### src/rtl/rr_stream_arbiter.sv
// rtl/rr_stream_arbiter.sv - round-robin packet arbiter sharing one stream port
//
// mux: parametric beat selector. Picks DATA_SIZE-bit beat number `sel`
// out of DATA_COUNT packed beats (beat i at [(i+1)*DATA_SIZE-1 : i*DATA_SIZE]).
//   in_data   packed upstream beats
//   sel       beat index
//   out_data  selected beat
//
// rr_stream_arbiter: shares one downstream stream among DATA_COUNT requesters.
// A winner is chosen in ARB with rotating priority starting at ptr; the grant
// is then held in LOCK until the beat flagged last is transferred, so packets
// never interleave. The LOCK data path is purely combinational.
//   clk, rst_n   clock, asynchronous active-low reset
//   in_valid     per-requester beat valid
//   in_data      packed per-requester beats
//   in_last      per-requester end-of-packet flag
//   in_ready     per-requester beat accepted
//   out_valid    downstream beat valid
//   out_data     downstream beat
//   out_last     downstream end-of-packet flag
//   out_ready    downstream accepts beat
//   grant_addr   current / most recent granted requester
//   busy         a packet is locked

module mux #(
  parameter int DATA_SIZE  = 32,
  parameter int DATA_COUNT = 4,
  parameter int ADDR_SIZE  = 2
) (
  input  logic [DATA_SIZE*DATA_COUNT-1:0] in_data,
  input  logic [ADDR_SIZE-1:0]            sel,
  output logic [DATA_SIZE-1:0]            out_data
);

  // Indices >= DATA_COUNT fall back to beat 0.
  always_comb begin
    out_data = in_data[DATA_SIZE-1:0];
    for (int i = 1; i < DATA_COUNT; i++) begin
      if (sel == ADDR_SIZE'(i)) begin
        out_data = in_data[i*DATA_SIZE +: DATA_SIZE];
      end
    end
  end

endmodule

module rr_stream_arbiter #(
  parameter int DATA_SIZE  = 32,
  parameter int DATA_COUNT = 4,
  parameter int ADDR_SIZE  = 2
) (
  input  logic                            clk,
  input  logic                            rst_n,
  input  logic [DATA_COUNT-1:0]           in_valid,
  input  logic [DATA_SIZE*DATA_COUNT-1:0] in_data,
  input  logic [DATA_COUNT-1:0]           in_last,
  output logic [DATA_COUNT-1:0]           in_ready,
  output logic                            out_valid,
  output logic [DATA_SIZE-1:0]            out_data,
  output logic                            out_last,
  input  logic                            out_ready,
  output logic [ADDR_SIZE-1:0]            grant_addr,
  output logic                            busy
);

  typedef enum logic {
    ARB  = 1'b0,
    LOCK = 1'b1
  } state_t;

  state_t               state;
  state_t               state_nxt;
  logic [ADDR_SIZE-1:0] ptr;
  logic [ADDR_SIZE-1:0] ptr_nxt;
  logic [ADDR_SIZE-1:0] grant_nxt;
  logic [ADDR_SIZE-1:0] winner;
  logic                 found;
  logic                 sel_valid;
  logic                 sel_last;

  // base + off modulo DATA_COUNT; base is always < DATA_COUNT.
  function automatic logic [ADDR_SIZE-1:0] wrap_add(input logic [ADDR_SIZE-1:0] base,
                                                    input int                   off);
    int s;
    s = int'(base) + off;
    if (s >= DATA_COUNT) s = s - DATA_COUNT;
    return ADDR_SIZE'(s);
  endfunction

  mux #(
    .DATA_SIZE  (DATA_SIZE),
    .DATA_COUNT (DATA_COUNT),
    .ADDR_SIZE  (ADDR_SIZE)
  ) u_mux (
    .in_data  (in_data),
    .sel      (grant_addr),
    .out_data (out_data)
  );

  // Control bits of the granted requester.
  always_comb begin
    sel_valid = 1'b0;
    sel_last  = 1'b0;
    for (int i = 0; i < DATA_COUNT; i++) begin
      if (grant_addr == ADDR_SIZE'(i)) begin
        sel_valid = in_valid[i];
        sel_last  = in_last[i];
      end
    end
  end

  // Rotating-priority search. Offsets are scanned from farthest to nearest so
  // the requester closest to ptr is the last assignment and therefore wins.
  always_comb begin
    found  = 1'b0;
    winner = ptr;
    for (int k = DATA_COUNT - 1; k >= 0; k--) begin
      for (int i = 0; i < DATA_COUNT; i++) begin
        if (wrap_add(ptr, k) == ADDR_SIZE'(i) && in_valid[i]) begin
          found  = 1'b1;
          winner = ADDR_SIZE'(i);
        end
      end
    end
  end

  always_ff @(posedge clk or negedge rst_n) begin
    if (!rst_n) begin
      state      <= ARB;
      ptr        <= '0;
      grant_addr <= '0;
    end else begin
      state      <= state_nxt;
      ptr        <= ptr_nxt;
      grant_addr <= grant_nxt;
    end
  end

  always_comb begin
    state_nxt = state;
    ptr_nxt   = ptr;
    grant_nxt = grant_addr;
    out_valid = 1'b0;
    out_last  = 1'b0;
    in_ready  = '0;
    case (state)
      ARB: begin
        if (found) begin
          grant_nxt = winner;
          state_nxt = LOCK;
        end
      end
      LOCK: begin
        out_valid = sel_valid;
        out_last  = sel_last;
        for (int i = 0; i < DATA_COUNT; i++) begin
          in_ready[i] = (grant_addr == ADDR_SIZE'(i)) & out_ready;
        end
        if (sel_valid && out_ready && sel_last) begin
          state_nxt = ARB;
          // Skip unused indices so ptr never points past the last requester.
          ptr_nxt   = (grant_addr == ADDR_SIZE'(DATA_COUNT - 1)) ? '0 : grant_addr + 1'b1;
        end
      end
      default: state_nxt = ARB;
    endcase
  end

  assign busy = (state == LOCK);

endmodule
### config.mk
export PLATFORM = asap7
export DESIGN_NAME = rr_stream_arbiter
export DESIGN_NICKNAME = d
export VERILOG_FILES = /design/src/rtl/rr_stream_arbiter.sv
export SDC_FILE = /design/constraint.sdc
export NUM_CORES = 1
export LEC_CHECK = 0
export ABC_CLOCK_PERIOD_IN_PS = 180
export BUFFER_PORTS_ARGS = -buffer_cell BUFx2_ASAP7_75t_R
export CAP_MARGIN = 15
export CORE_MARGIN = 1
export CORE_UTILIZATION = 35
export CORNER = BC
export DETAILED_ROUTE_END_ITERATION = 8
export GPL_ROUTABILITY_DRIVEN = 0
export PLACE_DENSITY = 0.73
export SLEW_MARGIN = 15
export SYNTH_ARGS = -nofsm -noshare
export SYNTH_HDL_FRONTEND = slang
export SYNTH_HIERARCHICAL = 1
export SYNTH_MINIMUM_KEEP_SIZE = 0
export SYNTH_SLANG_ARGS = --single-unit
### constraint.sdc
# times in ps, capacitances in fF
create_clock -name clk -period 180 [get_ports clk]
set_input_delay 9 -clock clk [delete_from_list [all_inputs] [get_ports clk]]
set_output_delay 9 -clock clk [all_outputs]
set_load 3 [all_outputs]
==> metrics, run 1 <==
area of the mapped netlist=30.8 sq um; area leader, netlist=OA211x2_ASAP7_75t_R; final max-slew violation count=0; maximum number of pins on one net before global-route repair=59; Max Fclk=5070 MHz; run status=finished, violations left; element type at the critical path start=flop; WP data required=193 ps; fraction of final layout cells with drive strength greater than 1=0.658; path category of the worst min-delay check=in2async; IR drop worst, VDD=0.0109 V; floorplan die height=11.4 um; Antenna Violating Nets Remaining=0; TritonCTS Sinks=5; synthesized flop and latch total=5; post-detailed-route DRC marker count=0; maximum level of the CTS H-tree=1; clock buffer count from CTS=3; part of the total power dissipated in the clock network=0.021; share of async-settable or async-resettable flops after synthesis=1.00; total vias in the final route=3435; simple-gate area share of the yosys netlist=0.400; share of Yosys cell area claimed by the top area cell type=0.257; Max Cap Violations=0; Pwr Density=46600 mW/mm^2; leading register cell type out of synthesis=DFFASRHQNx1_ASAP7_75t_R; main area contributors after synthesis=OA211x2_ASAP7_75t_R (26%), NAND2x1_ASAP7_75t_R (20%), NOR2x2_ASAP7_75t_R (15%); Static Leakage=34.1 nW; Ys Warns=33; detailed router's first-iteration violation count=71; critical-path maximum fanout=5; Cell Rows=34; clock-pin slew on the worst setup and hold paths=9 ps; Final Skew=0.942 ps; proportion of power drawn by flip-flops and latches=0.046; root buffer cell=BUFx2_ASAP7_75t_R; max_slew headroom=0.815; fraction of the mapped netlist area in compound gates=0.304; Final Hold Violating Endpoints=0; total power=2.31 mW; Setup Crit Path Kind=reg2reg; vias in the first global route=3396; xor/xnor share of the synthesized area=0.00520; combinational family with the most area after synthesis=simple AND/OR/NAND/NOR gates; initial core utilization=0.360; core box area=85.8 sq um; distinct cell type count after synthesis=27; setup repair after global routing missed its margin=true; clock tree buffer depth=2; Routed WL per cell=1.81 um; global route overflow=0; Min Clock Period, post-route=197 ps; count of mapped cells out of synthesis=309; combinational fraction of design power=0.933; top-level port count=180; syn_area_per_cell=0.0998 sq um; number of port buffers=179; via density per instance=5.98; sequential cell area fraction in the yosys report=0.0615; HPWL after DPL=771 um; kind of end point of the critical path=flop; signed area change from the synthesized netlist to the final layout=61.1%; number of iterations in the first detailed-routing pass=4; Worst Max-Slew Pin Slew=59.1 ps; crit path DAT=210 ps; insertion delay of the later-clocked pin in the worst-skew pair=27 ps; Final Setup Violations=36; Internal Power=1.27 mW; final net count=646; total length of routed wires=1.04 mm; fraction of power spent switching nets=0.453; violated checks=setup timing; post-route fraction of the period consumed by the critical path=1.09; adder and majority cell fraction of the synthesized area=0; antenna cell count=0; net switching power=1.05 mW; die footprint=130 sq um; worst hold slack=11.8 ps; global-route wire length before repair=1.52 mm; global router's overall resource usage=0.0911; width of the die=11.4 um; final setup margin=-17.1 ps; TritonCTS clock tree=done
-- synth_stat cells (2+ instances only) --
cell,count
AND3x1_ASAP7_75t_R,5
AO21x1_ASAP7_75t_R,3
AOI21x1_ASAP7_75t_R,3
BUFx12f_ASAP7_75t_R,8
BUFx2_ASAP7_75t_R,12
BUFx3_ASAP7_75t_R,2
BUFx6f_ASAP7_75t_R,2
DFFASRHQNx1_ASAP7_75t_R,5
INVx1_ASAP7_75t_R,75
NAND2x1_ASAP7_75t_R,72
NOR2x2_ASAP7_75t_R,32
OA211x2_ASAP7_75t_R,68
OA21x2_ASAP7_75t_R,4
OR3x1_ASAP7_75t_R,5
-- final timing paths --
kind	endpoint	startpoint	slack (ps)	cells after the start
worst max-delay path	ptr[1]	grant_addr[1]	-17	6
worst min-delay path	grant_addr[1]	rst_n	12	4
worst max register to register	ptr[1]	grant_addr[1]	-17	6
worst min register to register	busy	busy	63	2
max in group asynchronous	ptr[0]	rst_n	157	4
min in group clk	grant_addr[0]	in_valid[2]	14	3
-- power groups by stage --
stage | clock [mW] | combinational [mW] | sequential, mW
after global routing | 0.0502 | 2.23 | 0.108
after CTS | 0.0475 | 2.02 | 0.106
after floorplan | 0 | 1.47 | 0.0847
final | 0.0476 | 2.16 | 0.107
after global placement | 0 | 1.69 | 0.106
after detailed placement | 0 | 1.70 | 0.108
-- cells by family after synthesis --
kind of cell,Yosys count
AOI/OAI and AO/OA,81
xor gates and xnor gates,1
buffers and inverters,102
DFF,5
other,1
and+or+nand+nor,119
-- cell usage in the layout, fill, tap and decap left out, types with 2 or more instances in the layout --
| cell | count |
|---|---|
| AND3x1_ASAP7_75t_R | 5 |
| AO21x1_ASAP7_75t_R | 3 |
| AOI21x1_ASAP7_75t_R | 3 |
| BUFx12f_ASAP7_75t_R | 5 |
| BUFx2_ASAP7_75t_R | 156 |
| BUFx3_ASAP7_75t_R | 25 |
| BUFx4_ASAP7_75t_R | 3 |
| BUFx6f_ASAP7_75t_R | 23 |
| BUFx8_ASAP7_75t_R | 2 |
| DFFASRHQNx1_ASAP7_75t_R | 5 |
| INVx1_ASAP7_75t_R | 74 |
| INVx4_ASAP7_75t_R | 2 |
| NAND2x1_ASAP7_75t_R | 67 |
| NAND2x2_ASAP7_75t_R | 5 |
| NOR2x2_ASAP7_75t_R | 32 |
| OA211x2_ASAP7_75t_R | 68 |
| OA21x2_ASAP7_75t_R | 4 |
| OR3x1_ASAP7_75t_R | 5 |
| TIEHIx1_ASAP7_75t_R | 5 |
-- through the flow --
| step | TNS [ps] | instance area, sq um | setup WS (ps) | cells | utilization |
|---|---|---|---|---|---|
| finish | -481 | 49.7 | -17.1 | 574 | 0.579 |
| global route | -629 | 49.7 | -21.0 | 574 | 0.579 |
| CTS | -367 | 47.9 | -14.3 | 568 | 0.558 |
| detailed placement | -88.6 | 44.0 | -4.37 | 546 | 0.513 |
| global placement | -17.5 | 44.0 | -1.68 | 546 | 0.513 |
| floorplan | 0 | 31.0 | 0.224 | 313 | - |
-- area by class of cell --
class / count / area, sq um
fill: 443 / 36.1
multi-input combinational: 201 / 22.1
timing repair buffer: 213 / 19.5
inverter: 77 / 3.56
tap: 68 / 1.98
sequential: 5 / 1.90
clock buffer: 4 / 0.292
tie: 5 / 0.219
timing repair inverter: 1 / 0.117
-- worst max-delay path: stages (launching register included) --
cell	delay, ps
DFFASRHQNx1_ASAP7_75t_R	49
INVx4_ASAP7_75t_R	14
BUFx3_ASAP7_75t_R	16
OA211x2_ASAP7_75t_R	28
OR5x1_ASAP7_75t_R	46
NAND2x1_ASAP7_75t_R	12
OA21x2_ASAP7_75t_R	17
-- state kept, by name, indices dropped and copies added (netlist names) --
name and cells:
grant_addr 2, ptr 2, busy 1
-- metal layers --
metal | share of wire | wire [um] | GRT usage
M6 | 0 | 0 | 0
M3 | 0.44 | 457 | 0.172
M5 | 0.079 | 82 | 0.0414
M4 | 0.14 | 148 | 0.0374
M7 | 0 | 0 | 0
M2 | 0.34 | 352 | 0.195
-- what timing repair did --
| item | in CTS | in global routing |
|---|---|---|
| resized for setup | 65 | 18 |
| endpoints found under the hold margin | 5 | 0 |
| gates cloned | 8 | 4 |
| endpoints found under the setup margin | 35 | 37 |
| pin swaps | 0 | 4 |
| hold buffers | 3 | 0 |
| setup buffers | 7 | 2 |
Power figures use the tool's default switching activity.
==> run 2: changes to the inputs <==
--- a/config.mk
+++ b/config.mk
@@ -13,10 +13,8 @@
 export CORNER = BC
 export DETAILED_ROUTE_END_ITERATION = 8
 export GPL_ROUTABILITY_DRIVEN = 0
-export PLACE_DENSITY = 0.73
+export PLACE_DENSITY = 0.77
 export SLEW_MARGIN = 15
 export SYNTH_ARGS = -nofsm -noshare
 export SYNTH_HDL_FRONTEND = slang
-export SYNTH_HIERARCHICAL = 1
-export SYNTH_MINIMUM_KEEP_SIZE = 0
 export SYNTH_SLANG_ARGS = --single-unit
==> metrics, run 2 <==
core box area=71.4 sq um; Setup TNS Final=-449 ps; syn_area_per_cell=0.0932 sq um; floorplan die height=10.6 um; Static Leakage=30.8 nW; Commonest cells post-synth=AO21x1_ASAP7_75t_R (70), AND2x2_ASAP7_75t_R (66), OA21x2_ASAP7_75t_R (38), OR2x2_ASAP7_75t_R (32), BUFx2_ASAP7_75t_R (21); synthesized flop and latch total=5; cell with the largest stage delay on the worst path=DFFASRHQNx1_ASAP7_75t_R; via density per instance=6.17; TritonCTS Sinks=5; cells on worst reg2reg path=7; clock-pin slew on the worst setup and hold paths=10 ps; maximum number of pins on one net before global-route repair=36; Final Skew=1.50 ps; leading register cell type out of synthesis=DFFASRHQNx1_ASAP7_75t_R; distinct cell type count after synthesis=23; total vias in the final route=3247; post-route cell area=44.1 sq um; initial core utilization=0.360; Final Hold Violating Endpoints=0; worst hold slack=9.63 ps; commonest cells after routing, fill and taps aside=BUFx2_ASAP7_75t_R (161), AO21x1_ASAP7_75t_R (70), AND2x2_ASAP7_75t_R (65), OA21x2_ASAP7_75t_R (38), OR2x2_ASAP7_75t_R (32); width of the die=10.6 um; Placed Instance Area=40.5 sq um; WP data required=193 ps; global-route wire length before repair=1.45 mm; number of iterations in the first detailed-routing pass=2; Ys Warns=1; clock buffer count from CTS=3; HPWL after DPL=750 um; crit path DAT=208 ps; share of Yosys cell area claimed by the top area cell type=0.238; wire length on M4=142 um; Final Setup Violations=37; TritonCTS clock tree=done; final max-slew violation count=0; final net count=604; Max Cap Violations=0; Worst Max-Slew Pin Slew=76.2 ps; count leader, synth=AO21x1_ASAP7_75t_R; final setup margin=-15.5 ps; vias in the first global route=3162; total length of routed wires=968 um; run status=finished, violations left; most frequent standard cell in the layout excluding fill and tap cells=BUFx2_ASAP7_75t_R; total power=2.29 mW; maximum level of the CTS H-tree=1; top-level port count=180; setup repair after global routing missed its margin=true; root buffer cell=BUFx2_ASAP7_75t_R; element type at the critical path start=flop; WL M2=316 um; Setup Crit Path Kind=reg2reg; clock tree buffer depth=2; max_slew headroom=0.762; IR drop worst, VDD=0.0120 V; main area contributors after synthesis=AO21x1_ASAP7_75t_R (24%), AND2x2_ASAP7_75t_R (22%), OA21x2_ASAP7_75t_R (15%); Cell Rows=31; die footprint=112 sq um; kind of end point of the critical path=flop; post-detailed-route DRC marker count=0; maximum single-stage delay on the critical path=42 ps; antenna cell count=0; area leader, netlist=AO21x1_ASAP7_75t_R; sequential cell area fraction in the yosys report=0.0737; global router's overall resource usage=0.0992; Min Clock Period, post-route=195 ps; count of mapped cells out of synthesis=276; Fillers=421; Max Fclk=5120 MHz; post-route core utilization=0.617; critical-path maximum fanout=8; Antenna Violating Nets Remaining=0; Pwr Density=51900 mW/mm^2; share of async-settable or async-resettable flops after synthesis=1.00; fraction of final layout cells with drive strength greater than 1=0.756; M3 Routed Length=421 um; detailed router's first-iteration violation count=57; global route overflow=0; area of the mapped netlist=25.7 sq um; insertion delay of the later-clocked pin in the worst-skew pair=27 ps; cell chain of the critical path=BUFx6f -> BUFx6f -> NAND2x1 -> OA211x2 -> OR5x1 -> NAND2x1 -> OA21x2; Routed WL per cell=1.84 um; number of port buffers=179; signed area change from the synthesized netlist to the final layout=71.2%; path category of the worst min-delay check=in2async; post-route fraction of the period consumed by the critical path=1.09; violated checks=setup timing
==> run 2: path summary, 6_finish.rpt <==
check / startpoint / end / slack (ps)
max reg2reg: grant_addr[1] / ptr[1] / -15
min reg2reg: ptr[1] / ptr[1] / 52
max: grant_addr[1] / ptr[1] / -15
min in group clk: in_valid[3] / grant_addr[0] / 17
min: rst_n / ptr[0] / 10
max in group asynchronous: rst_n / ptr[1] / 158
==> run 2: final cells by class <==
type	count	area, sq um	share of cell area
sequential	5	1.90	0.0430
inverter	14	0.671	0.0152
tap	62	1.81	0.0410
multi-input combinational	233	21.5	0.487
tie	5	0.219	0.00496
timing repair buffer	203	17.7	0.402
clock buffer	4	0.292	0.00662
==> run 2: cells by family (layout without fill, tap and decap cells) <==
logic type | after synthesis | in the layout | share of synthesized area
buf+inv | 37 | 221 | 0.0929
other cells | 1 | 5 | 0.00170
flops | 5 | 5 | 0.0737
xor+xnor | 1 | 1 | 0.00623
compound gates | 116 | 116 | 0.429
simple gates | 116 | 116 | 0.396
==> run 2: power breakdown <==
part	internal, mW	total [mW]	switching (mW)
clock network	0.0291	0.0479	0.0188
logic	1.26	2.14	0.884
registers	0.0722	0.0939	0.0217
total	1.36	2.29	0.924
==> run 2: worst max-delay path, delay by kind of cell, from the launching register on <==
family | cells | cell delay (ps)
buffers and inverters | 2 | 36
flip-flops | 1 | 42
AO/OA/AOI/OAI | 2 | 43
AND/OR/NAND/NOR | 3 | 58
==> run 2: what timing repair did <==
item,4_1_cts,5_1_grt
pin swaps,1,1
hold endpoints to repair,5,0
hold buffers,3,0
cloned,4,1
setup endpoints to repair,33,37
setup buffers,2,0
resized for setup,47,21
==> run 2: per-stage QoR <==
step                cells  worst slack (ps)
finish                526             -15.5
global route          526             -18.9
CTS                   525             -13.0
detailed placement    512             0.806
global placement      512              1.25
floorplan             280             -7.07
==> run 2: routing by layer <==
| layer | share of wire | global-route usage |
|---|---|---|
| M7 | 0 | 0 |
| M6 | 0 | 0 |
| M5 | 0.090 | 0.0479 |
| M4 | 0.15 | 0.0372 |
| M3 | 0.43 | 0.194 |
| M2 | 0.33 | 0.205 |
